**config.mk**
```make
export PLATFORM = ihp-sg13g2
export DESIGN_NAME = ksa_sub_pipe
export DESIGN_NICKNAME = d
export VERILOG_FILES = /design/src/rtl/ksa_sub_pipe.sv
export SDC_FILE = /design/constraint.sdc
export NUM_CORES = 1
export LEC_CHECK = 0
export BUFFER_PORTS_ARGS = -buffer_cell sg13g2_buf_4
export CAP_MARGIN = 20
export CORE_UTILIZATION = 32
export CTS_CLUSTER_SIZE = 7
export DETAILED_ROUTE_END_ITERATION = 8
export GPL_TIMING_DRIVEN = 0
export PLACE_DENSITY = 0.49
export SLEW_MARGIN = 20
export SYNTH_ARGS = -nofsm -noshare
export SYNTH_HDL_FRONTEND = slang
export SYNTH_SLANG_ARGS = --single-unit
```
**constraint.sdc**
```tcl
create_clock -name clk -period 2.6 [get_ports clk]
set_clock_uncertainty 0.2 [all_clocks]
set_input_delay 0.52 -clock clk [delete_from_list [all_inputs] [get_ports clk]]
set_output_delay 0.52 -clock clk [all_outputs]
set_load 0.1 [all_outputs]
```
**src/rtl/ksa_sub_pipe.sv**
```systemverilog
// Three-stage Kogge-Stone subtractor (A - B - Bin) with borrow, overflow and zero flags; 3-cycle latency.
// Valid/ready with per-stage enables: empty stages fill under stall, in_ready drops only when all three stages are held.
module ksa_sub_pipe #(
    parameter int WIDTH = 4
) (
    input  logic             clk,
    input  logic             rst,
    input  logic             in_valid,
    output logic             in_ready,
    input  logic [WIDTH-1:0] A,
    input  logic [WIDTH-1:0] B,
    input  logic             Bin,
    output logic             out_valid,
    input  logic             out_ready,
    output logic [WIDTH-1:0] D,
    output logic             Bo,
    output logic             Ov,
    output logic             Z
);
    localparam int LV = $clog2(WIDTH);

    logic             en1, en2, en3;
    logic             v1, v2;
    logic [WIDTH-1:0] p1, g1, p2, c2;
    logic             c01, am1, bm1, c02, am2, bm2;
    logic [WIDTH-1:0] c_nxt, d_nxt;

    assign en3      = ~out_valid | out_ready;
    assign en2      = ~v2 | en3;
    assign en1      = ~v1 | en2;
    assign in_ready = en1 & ~rst;

    // Parallel-prefix group generate; element i is the carry out of bit i.
    function automatic logic [WIDTH-1:0] ks_carry(input logic [WIDTH-1:0] g_in,
                                                  input logic [WIDTH-1:0] p_in);
        logic [WIDTH-1:0] g, p, gn, pn;
        g = g_in;
        p = p_in;
        for (int l = 0; l < LV; l++) begin
            gn = g;
            pn = p;
            for (int i = (1 << l); i < WIDTH; i++) begin
                gn[i] = g[i] | (p[i] & g[i - (1 << l)]);
                pn[i] = p[i] & p[i - (1 << l)];
            end
            g = gn;
            p = pn;
        end
        return g;
    endfunction

    // c0 is absorbed into bit 0 so the tree spans exactly log2(WIDTH) levels.
    assign c_nxt = ks_carry({g1[WIDTH-1:1], g1[0] | (p1[0] & c01)}, p1);
    assign d_nxt = p2 ^ {c2[WIDTH-2:0], c02};

    always_ff @(posedge clk) begin
        if (rst) begin
            v1  <= 1'b0;
            p1  <= '0;
            g1  <= '0;
            c01 <= 1'b0;
            am1 <= 1'b0;
            bm1 <= 1'b0;
        end else if (en1) begin
            v1  <= in_valid & in_ready;
            p1  <= A ^ ~B;
            g1  <= A & ~B;
            c01 <= ~Bin;
            am1 <= A[WIDTH-1];
            bm1 <= B[WIDTH-1];
        end
    end

    always_ff @(posedge clk) begin
        if (rst) begin
            v2  <= 1'b0;
            p2  <= '0;
            c2  <= '0;
            c02 <= 1'b0;
            am2 <= 1'b0;
            bm2 <= 1'b0;
        end else if (en2) begin
            v2  <= v1;
            p2  <= p1;
            c2  <= c_nxt;
            c02 <= c01;
            am2 <= am1;
            bm2 <= bm1;
        end
    end

    always_ff @(posedge clk) begin
        if (rst) begin
            out_valid <= 1'b0;
            D         <= '0;
            Bo        <= 1'b0;
            Ov        <= 1'b0;
            Z         <= 1'b0;
        end else if (en3) begin
            out_valid <= v2;
            D         <= d_nxt;
            Bo        <= ~c2[WIDTH-1];
            Ov        <= (am2 ^ bm2) & (d_nxt[WIDTH-1] ^ am2);
            Z         <= ~|d_nxt;
        end
    end
endmodule
```
# ---- After elaboration in Yosys (flattened, before gate mapping)
# Index checks and enable logic that the tools add are counted.
dict set report op_classes {
  n_bitwise 32
  reduce_logical 2
}
# op count
set ops {}
lappend ops {{1-bit AND} 11}
lappend ops {{1-bit bitwise OR} 9}
lappend ops {{4-bit bitwise XOR} 2}
lappend ops {{1-bit inverter} 6}
lappend ops {{4-bit AND} 1}
lappend ops {{4-bit inverter} 1}
lappend ops {{4-bit OR reduction} 1}
lappend ops {{1-bit bitwise XOR} 2}
lappend ops {{1-bit logical NOT} 1}
dict set report word_totals {
  register_bits 32
  wordCells 51
}

# ---- Logic depth before layout (Yosys ltp)
# Gate-level depths: netlist of run 1.
dict set report logic_depth {
  depth_word 6
  depth_mapped 5
  depth_no_buf 3
}

# ---- Worst setup path before layout of run 1
# OpenSTA, ideal clock, no wires.
dict set report synth_path {
  path_type {input port to output port}
  start {in out_ready}
  end {out in_ready}
  t_arrival_ps 1158
  setup_slack_ps 722
  cell_stages 4
  path_buffers 1
  cell_sequence {nand3b_1 buf_4 or2_1 and2_1}
}
dict set report synth_between {
  elab_chain_cells 4
}
# element line_no
set synth_lines {}
lappend synth_lines {{start, declared} 14} ;# input logic out_ready,
lappend synth_lines {{1-bit bitwise OR} 28} ;# assign en3 = ~out_valid | out_ready;
lappend synth_lines {{1-bit bitwise OR} 29} ;# assign en2 = ~v2 | en3;
lappend synth_lines {{1-bit bitwise OR} 30} ;# assign en1 = ~v1 | en2;
lappend synth_lines {{1-bit AND} 31} ;# assign in_ready = en1 & ~rst;
lappend synth_lines {{end, declared} 9} ;# output logic in_ready,
# No other way between the ends.

# ---- Worst setup path after layout of run 1
# Same ends and word-level chain as after synthesis.

==> impl_metrics.py, run 1 <==
metrics = {
    "floorplan": {
        "taps": 0,
        "rows": 24,
        "die-area_mm2": 0.0171,
        "initial_core_util_pct": 34.0,
        "die_w_um": 131,
        "die_h_um": 131,
        "top_level_ports": 22,
        "core_mm2": 0.00862,
    },
    "route": {
        "routed_wl_um": 5510,
        "vias": 1330,
        "vias_per_cell": 5.56,
        "wire_per_inst_um": 23.0,
        "dr.pass1.iters": 4,
        "drc": 0,
        "drtAntennaViolNets": 0,
        "drt_iter0_markers": 65,
    },
    "grt": {
        "grt_pass1_vias": 1380,
        "overflow": 0,
        "grt_max_degree": 9,
        "antenna_found_initial": 0,
        "grt_usage_pct": 4.82,
        "grt_pass1_wl_um": 8880,
    },
    "placement": {
        "dp_hpwl_um": 4390,
        "dp_cells": 230,
        "place.gp.congestion": 0.471,
        "port_buffers": 20,
    },
    "cts": {
        "cts_tree": "done",
        "cts_root_buffer": "buf_4",
        "clock_sinks": 32,
        "cts_buffers": 9,
        "cts_setup_buffers": 0,
        "clockBufferDepth": 2,
        "cts_hold_buf": 0,
        "clock_latency_ns": 0.22,
        "ctsResizeCount": 0,
        "clkTransAtPathRegs_ns": 0.04,
        "h-tree-depth": 3,
    },
    "sta": {
        "drv_fanout": 0,
        "drv_slew": 0,
        "hold_viol_final": 0,
        "fin_tns_setup_ns": 0,
        "setup_viol_count_final": 0,
        "rsz0062_at_grt": "no",
        "worst_pin_slew_ns": 0.202,
        "max_freq_mhz": 485,
        "finalCritPeriodShare_pct": 79.4,
        "post-route-min-period_ns": 2.06,
        "max-slew-margin-rel_pct": 91.9,
    },
    "layout": {
        "layout-drive-gt1-share_pct": 16.3,
        "fin_nets": 254,
        "fin_cells": 239,
        "most-common-layout-cells": "dfrbpq_1, tiehi, buf_4",
        "areaGrowthSynthToFinish_pct": 25.2,
        "diodes": 0,
    },
    "job": {
        "cap_viol_max_count": 0,
    },
    "worst_setup_path": {
        "crit_arrival_ns": 1.34,
        "cpMostUsedCell": "buf_4",
        "critical_path.cell_chain": "buf_4 > nand3b_1 > buf_4 > buf_1 > or2_1 > and2_1 > buf_4",
        "reg2reg_slack_ns": 1.20,
        "cp-start-kind": "primary input",
        "required_ns": 1.88,
        "crit_family": "buffers and inverters",
        "cp_max_fo": 8,
        "crit_buf_inv": 4,
        "slowest_delay_ns": 0.19,
        "path_class": "in2out",
        "crit_path_end_kind": "output port",
        "slowest_stage": "buf_1",
    },
    "synthesis": {
        "syn_avg_cell_area_um2": 17.7,
        "synth_warnings": 1,
        "synth_top_area_share_pct": 53.4,
        "synth-seq-cells": 32,
        "synthTopCellsByArea": "dfrbpq_1, a21oi_1, o21ai_1",
        "seq_area_frac_synth_pct": 53.4,
        "yosysUniqueCellTypes": 28,
        "synth_area_mm2": 0.00293,
        "yosysTopAreaCell": "dfrbpq_1",
        "synthCells": 166,
    },
    "power": {
        "power_density_mw_per_mm2": 289,
        "leakagePower_nw": 331,
        "ir_drop_mv": 1.34,
    },
    "worst_hold_path": {
        "hold_path.class": "reg2reg",
    },
    "status": {
        "status": "finished, final reports clean",
    },
}
-- path summary, 6_finish.rpt --
check,from,endpoint,cells after the start
worst min register to register,Z$_SDFFE_PP0P_,Z$_SDFFE_PP0P_,2
worst min-delay path,Z$_SDFFE_PP0P_,Z$_SDFFE_PP0P_,2
worst max register to register,out_valid$_SDFFE_PP0P_,p2[2]$_SDFFE_PP0P_,7
worst max-delay path,out_ready,in_ready,7
-- area by class of cell --
cell class,instances,area [um2]
clock buffer,9,131
sequential,32,1570
multi-input combinational,116,1130
timing repair buffer,33,385
fill,526,4950
tie,32,232
inverter,4,21.8
buffer,13,209
-- flip-flops by register name, indices dropped and copies added (netlist names), 4 cells and up --
name and count:
p1 4, c2 4, g1 4, D 4, p2 4
-- per-stage QoR --
| stage | hold WS, ns | cell area [um2] | util, % | setup slack (ns) | total power (W) |
|---|---|---|---|---|---|
| 2_1_floorplan | 0.0781 | 3160 | - | 0.722 | 0.000791 |
| 3_3_place_gp | 0.0866 | 3450 | 40.0 | 0.692 | 0.000825 |
| 3_5_place_dp | 0.0840 | 3540 | 41.1 | 0.521 | 0.000830 |
| 4_1_cts | 0.0955 | 3670 | 42.6 | 0.517 | 0.00107 |
| 5_1_grt | 0.121 | 3670 | 42.6 | 0.472 | 0.00110 |
| 6_report | 0.0918 | 3670 | 42.6 | 0.537 | 0.00106 |
-- synthesized netlist by cell type --
master	n
inv_1	4
nand2b_1	3
buf_2	1
or3_1	1
and3_1	1
buf_1	4
nor3_1	5
o21ai_1	17
mux2_1	2
nand4_1	10
or2_1	1
dfrbpq_1	32
or4_1	1
nor2_1	11
xor2_1	4
nand2_1	9
tiehi	1
nor2b_1	5
a221oi_1	1
buf_4	2
a21oi_1	24
a21o_1	2
nand3_1	9
nand3b_1	1
xnor2_1	4
buf_8	6
and2_1	4
nor2b_2	1
-- per-layer routing --
| metal | wire [um] | share of wire, % | up-vias | track usage [%] |
|---|---|---|---|---|
| Metal1 | - | - | 720 | - |
| Metal3 | 2420 | 44 | 22 | 7.16 |
| Metal2 | 3000 | 54 | 588 | 12.9 |
| Metal4 | 88 | 1.6 | 0 | 0 |
| Metal5 | 0 | 0 | - | 0 |
-- cell families (layout without fill, tap and decap cells) --
group                     Yosys count  in the layout  synth area share [%]
AOI/OAI and AO/OA                  44             44                  14.0
xor gates and xnor gates            8              8                  3.96
buffers and inverters              17             59                  7.85
DFF                                32             32                  53.4
muxes                               2              2                  1.24
other                               1             32                 0.247
and+or+nand+nor                    62             62                  19.2
-- worst min-delay path, cell delays in order (launching register included) --
cell	delay [ns]
dfrbpq_1	0.18
nand3_1	0.04
o21ai_1	0.04
-- where the power goes --
group / switching (W) / internal, W
clock network: 0.000114 / 0.000126
registers: 0.0000117 / 0.000696
logic: 0.0000708 / 0.0000441
total: 0.000197 / 0.000866
No activity file was read; power rests on OpenSTA's default activity.
==> inputs of run 2 (changes only) <==
--- a/config.mk
+++ b/config.mk
@@ -5,13 +5,14 @@
 export SDC_FILE = /design/constraint.sdc
 export NUM_CORES = 1
 export LEC_CHECK = 0
+export ABC_AREA = 1
 export BUFFER_PORTS_ARGS = -buffer_cell sg13g2_buf_4
 export CAP_MARGIN = 20
 export CORE_UTILIZATION = 32
 export CTS_CLUSTER_SIZE = 7
 export DETAILED_ROUTE_END_ITERATION = 8
 export GPL_TIMING_DRIVEN = 0
-export PLACE_DENSITY = 0.49
+export PLACE_DENSITY = 0.51
 export SLEW_MARGIN = 20
 export SYNTH_ARGS = -nofsm -noshare
 export SYNTH_HDL_FRONTEND = slang
==> constraint.sdc (replaced) <==
create_clock -name clk -period 1.8 [get_ports clk]
set_clock_uncertainty 0.2 [all_clocks]
set_input_delay 0.36 -clock clk [delete_from_list [all_inputs] [get_ports clk]]
set_output_delay 0.36 -clock clk [all_outputs]
set_load 0.1 [all_outputs]
==> impl_metrics.py, run 2 <==
metrics = {
    "job": {
        "cap_viol_max_count": 0,
    },
    "cts": {
        "clock_latency_ns": 0.22,
        "clkTransAtPathRegs_ns": 0.04,
        "cts_root_buffer": "buf_4",
        "h-tree-depth": 3,
        "cts_buffers": 9,
        "cts_tree": "done",
        "cts_hold_buf": 0,
        "clockBufferDepth": 2,
        "clock_sinks": 32,
    },
    "floorplan": {
        "rows": 23,
        "core_mm2": 0.00780,
        "die_h_um": 125,
        "die_w_um": 125,
        "top_level_ports": 22,
        "taps": 0,
        "die-area_mm2": 0.0157,
        "initial_core_util_pct": 33.4,
    },
    "grt": {
        "grt_pass1_wl_um": 7150,
        "metal4_usage_pct": 0.396,
        "grt_max_degree": 9,
        "grt_pass1_vias": 1259,
        "use_metal2_pct": 10.4,
        "grt_usage_pct": 4.27,
        "overflow": 0,
        "grt_most_used_layer": "Metal2",
        "antenna_found_initial": 0,
        "grt_use_metal3_pct": 6.78,
    },
    "sta": {
        "worst_pin_slew_ns": 0.193,
        "post-route-min-period_ns": 1.69,
        "rsz0062_at_grt": "no",
        "max_freq_mhz": 592,
        "finalCritPeriodShare_pct": 93.8,
        "fin_tns_setup_ns": 0,
        "layout_setup_ws_ns": 0.111,
        "setup_viol_count_final": 0,
        "hold_viol_final": 0,
        "hold_slack_ns": 0.0811,
        "drv_slew": 0,
        "max-slew-margin-rel_pct": 92.3,
        "drv_fanout": 0,
    },
    "route": {
        "drt_iter0_markers": 52,
        "vias_per_cell": 5.14,
        "drtAntennaViolNets": 0,
        "dr.pass1.iters": 3,
        "drc": 0,
        "vias": 1172,
        "wire_per_inst_um": 19.2,
        "routed_wl_um": 4370,
    },
    "layout": {
        "regArea_mm2": 0.00157,
        "most-common-layout-cells": "dfrbpq_1, tiehi, buf_4",
        "areaGrowthSynthToFinish_pct": 28.9,
        "layout-drive-gt1-share_pct": 17.1,
        "final_core_util_pct": 43.1,
        "diodes": 0,
        "fillCellCount": 509,
        "fin_nets": 243,
        "multiInputGateArea_um2": 833,
    },
    "synthesis": {
        "synth-seq-cells": 32,
        "synth_warnings": 1,
        "yosys-top-cells-count": "dfrbpq_1, a21oi_1, o21ai_1",
        "synthTopCellsByArea": "dfrbpq_1, a21oi_1, o21ai_1",
        "synth_comb_area_leader": "compound AO/OA/AOI/OAI gates",
        "synth_most_common_cell": "dfrbpq_1",
        "seq_area_frac_synth_pct": 60.1,
        "yosysTopAreaCell": "dfrbpq_1",
        "yosys.area_share.xor_xnor_pct": 2.78,
        "yosys.area_share.simple_pct": 8.48,
        "synth_compound_gate_area_share_pct": 20.5,
        "yosys_most_used_dff": "dfrbpq_1",
        "synth_area_mm2": 0.00261,
        "yosysUniqueCellTypes": 17,
        "synth_top_area_share_pct": 60.1,
        "syn_avg_cell_area_um2": 16.5,
        "synth.area.mux_share_pct": 0,
        "synthCells": 158,
    },
    "worst_setup_path": {
        "cp_max_fo": 8,
        "crit_arrival_ns": 1.13,
        "path_class": "reg2out",
        "cp-start-kind": "flip-flop",
        "crit_path_end_kind": "output port",
        "required_ns": 1.24,
    },
    "power": {
        "leakagePower_nw": 288,
        "ir_drop_mv": 4.99,
        "power_density_mw_per_mm2": 448,
        "fin_total_pwr_w": 0.00151,
    },
    "status": {
        "status": "finished, final reports clean",
    },
    "placement": {
        "dp_hpwl_um": 3440,
        "dp_slack_ns": -0.173,
        "place.gp.congestion": 0.485,
        "port_buffers": 21,
    },
    "worst_hold_path": {
        "hold_path.class": "reg2reg",
    },
}
-- run 2: changes by cell type in the layout (fill, tap and decap cells not counted), moves of 3 or more --
cell | previous run | this run
and2_1 | 4 | 0
nand3_1 | 9 | 1
inv_1 | 4 | 25
nand2b_1 | 3 | 0
buf_8 | 6 | 1
o21ai_1 | 17 | 28
buf_1 | 17 | 12
nor2b_1 | 5 | 0
xnor2_1 | 4 | 1
nand4_1 | 10 | 0
a21oi_1 | 24 | 31
nor2_2 | 0 | 3
-- run 2: logic make-up (layout without fill, tap and decap cells) --
group / Yosys count / after routing
buf+inv: 33 / 72
simple gates: 28 / 28
xor+xnor: 5 / 5
other cells: 1 / 32
flops: 32 / 32
compound gates: 59 / 59
-- run 2: worst paths after layout --
check / slack, ns / cells past startpoint / startpoint / endpoint
min: 0.08 / 1 / c2[3]$_SDFFE_PP0P_ / Bo$_SDFFE_PP0P_
max: 0.11 / 8 / out_valid$_SDFFE_PP0P_ / in_ready
max reg2reg: 0.32 / 11 / out_valid$_SDFFE_PP0P_ / p1[2]$_SDFFE_PP0P_
min reg2reg: 0.08 / 1 / c2[3]$_SDFFE_PP0P_ / Bo$_SDFFE_PP0P_
-- run 2: power breakdown --
part | internal, W | switching, W
Sequential | 0.00101 | 0.0000141
Clock | 0.000182 | 0.000158
Combinational | 0.0000480 | 0.0000966
Total | 0.00124 | 0.000269
-- run 2: through the flow --
step | area (um2) | cells
2_1_floorplan | 2840 | 189
3_5_place_dp | 3200 | 218
5_1_grt | 3360 | 228
6_report | 3360 | 228
4_1_cts | 3350 | 227
3_3_place_gp | 3140 | 210
-- run 2: layer usage --
layer	up-vias	share of wire, %	wire length (um)
Metal1	653	-	-
Metal5	-	0	0
Metal4	0	2.0	86
Metal3	10	46	2000
Metal2	509	52	2280
-- run 2: critical path: stages (launching register included) --
cell,delay [ns]
dfrbpq_1,0.20
inv_2,0.03
nor2_2,0.09
nand2_2,0.08
buf_4,0.10
nor2_2,0.11
buf_8,0.12
nor2_2,0.03
buf_4,0.14
-- run 2: repair_timing --
item                                   in CTS  in global routing
setup buffers                               0                  1
gates cloned                                0                  0
setup endpoints to repair                   1                  1
pin swaps                                   0                  2
endpoints found under the hold margin       0                  0
gates resized for setup                     4                  1
-- run 2: cell type report --
class / instances / share of cell area (%)
multi-input cells: 92 / 24.8
flip-flops and latches: 32 / 46.6
plain buffers: 6 / 1.51
clock buffers: 9 / 3.89
inverters: 27 / 4.59
repair buffers: 30 / 11.7
tie cells: 32 / 6.91
==> inputs of run 3 (changes only) <==
--- a/config.mk
+++ b/config.mk
@@ -8,11 +8,11 @@
 export ABC_AREA = 1
 export BUFFER_PORTS_ARGS = -buffer_cell sg13g2_buf_4
 export CAP_MARGIN = 20
-export CORE_UTILIZATION = 32
+export CORE_UTILIZATION = 35
 export CTS_CLUSTER_SIZE = 7
 export DETAILED_ROUTE_END_ITERATION = 8
 export GPL_TIMING_DRIVEN = 0
-export PLACE_DENSITY = 0.51
+export PLACE_DENSITY = 0.55
 export SLEW_MARGIN = 20
 export SYNTH_ARGS = -nofsm -noshare
 export SYNTH_HDL_FRONTEND = slang
==> impl_metrics.py, run 3 (synthesis gave the netlist of run 2 again) <==
metrics = {
    "status": {
        "status": "finished, final reports clean",
    },
    "worst_setup_path": {
        "crit_end": "in_ready",
        "path_class": "reg2out",
        "cp_max_fo": 8,
        "reg2reg_slack_ns": 0.33,
        "ff2ff_path_depth": 11,
        "startpoint": "out_valid$_SDFFE_PP0P_",
        "cp-start-kind": "flip-flop",
        "required_ns": 1.24,
        "crit_path_end_kind": "output port",
        "rr_endpoint": "p1[2]$_SDFFE_PP0P_",
        "crit_arrival_ns": 1.09,
        "r2r_start": "out_valid$_SDFFE_PP0P_",
    },
    "cts": {
        "clockBufferDepth": 2,
        "cts_tree": "done",
        "clkTransAtPathRegs_ns": 0.04,
        "cts_root_buffer": "buf_4",
        "cts_buffers": 9,
        "clock_latency_ns": 0.22,
        "h-tree-depth": 3,
        "clock_sinks": 32,
    },
    "layout": {
        "areaGrowthSynthToFinish_pct": 28.9,
        "most-common-layout-cells": "dfrbpq_1, tiehi, buf_4",
        "final_core_util_pct": 47.1,
        "layout-drive-gt1-share_pct": 17.1,
        "diodes": 0,
        "fillCellCount": 439,
        "fin_nets": 243,
        "final_area_mm2": 0.00336,
    },
    "sta": {
        "setup_viol_count_final": 0,
        "finalCritPeriodShare_pct": 91.9,
        "drv_slew": 0,
        "max_freq_mhz": 604,
        "rsz0062_at_grt": "no",
        "worst_pin_slew_ns": 0.194,
        "post-route-min-period_ns": 1.65,
        "max-slew-margin-rel_pct": 92.3,
        "hold_slack_ns": 0.0799,
        "drv_fanout": 0,
        "hold_viol_final": 0,
    },
    "route": {
        "drc": 0,
        "wire_per_inst_um": 19.0,
        "routed_wl_um": 4330,
        "vias": 1150,
        "drt_iter0_markers": 48,
        "vias_per_cell": 5.04,
        "drtAntennaViolNets": 0,
        "dr.pass1.iters": 4,
    },
    "grt": {
        "overflow": 0,
        "grt_pass1_wl_um": 7100,
        "antenna_found_initial": 0,
        "grt_max_degree": 9,
        "grt_pass1_vias": 1221,
        "grt_usage_pct": 4.53,
    },
    "floorplan": {
        "initial_core_util_pct": 36.5,
        "rows": 22,
        "top_level_ports": 22,
        "die_h_um": 121,
        "core_mm2": 0.00715,
        "taps": 0,
        "die_w_um": 121,
        "die-area_mm2": 0.0147,
    },
    "power": {
        "leakagePower_nw": 252,
        "ir_drop_mv": 2.38,
        "power_density_mw_per_mm2": 449,
    },
    "job": {
        "cap_viol_max_count": 0,
    },
    "placement": {
        "dpl_cell_area_mm2": 0.00320,
        "place.gp.congestion": 0.472,
        "port_buffers": 21,
        "dp_hpwl_um": 3420,
    },
    "worst_hold_path": {
        "hold_path.class": "reg2reg",
        "hold_start": "c2[3]$_SDFFE_PP0P_",
    },
}
## run 3: layout make-up
cell class	instances	area, um2	share of cell area, %
clock buffer	9	131	3.89
buffer	6	50.8	1.51
tie	32	232	6.91
multi-input combinational	92	833	24.8
sequential	32	1570	46.6
inverter	27	154	4.59
timing repair buffer	30	394	11.7
## run 3: critical path, cell delays in order (launching register included)
cell and delay [ns]:
dfrbpq_1 0.19, inv_2 0.03, nor2_2 0.08, nand2_2 0.07
buf_4 0.10, nor2_2 0.11, buf_8 0.12, nor2_2 0.03
buf_4 0.14
## run 3: timing repair
action                     4_1_cts  5_1_grt
setup buffers                    0        1
pin swaps                        0        2
hold buffers                     0        0
setup endpoints to repair        1        1
resized for setup                3        2
## run 3: worst min path at each step
stage / end / slack (ns) / depth (start not counted)
2_1_floorplan: Bo$_SDFFE_PP0P_ / 0.05 / 1
3_3_place_gp: Bo$_SDFFE_PP0P_ / 0.07 / 1
3_5_place_dp: Bo$_SDFFE_PP0P_ / 0.07 / 1
4_1_cts: c01$_SDFFE_PP0P_ / 0.08 / 2
5_1_grt: c01$_SDFFE_PP0P_ / 0.08 / 2
6_report: Bo$_SDFFE_PP0P_ / 0.08 / 1
## run 3: metal layers
| metal | vias up | wire length, um | GRT usage [%] |
|---|---|---|---|
| Metal1 | 650 | - | - |
| Metal2 | 488 | 2360 | 11.3 |
| Metal3 | 12 | 1890 | 7.27 |
| Metal4 | 0 | 70 | 0 |
| Metal5 | - | 0 | 0 |
## run 3: power breakdown
| part | internal (W) | total (W) | switching, W |
|---|---|---|---|
| Clock | 0.000182 | 0.000343 | 0.000161 |
| Sequential | 0.00101 | 0.00102 | 0.0000143 |
| Combinational | 0.0000480 | 0.000144 | 0.0000964 |
| Total | 0.00124 | 0.00151 | 0.000271 |
## run 3: per-stage QoR
| stage | setup slack [ns] | total power, W | TNS, ns | std cells |
|---|---|---|---|---|
| 5_1_grt | 0.00862 | 0.00157 | 0 | 228 |
| 3_5_place_dp | -0.169 | 0.00117 | -0.875 | 218 |
| 4_1_cts | 0.00736 | 0.00152 | 0 | 227 |
| 6_report | 0.146 | 0.00151 | 0 | 228 |
| 3_3_place_gp | 0.0675 | 0.00117 | 0 | 210 |
| 2_1_floorplan | 0.110 | 0.00112 | 0 | 189 |
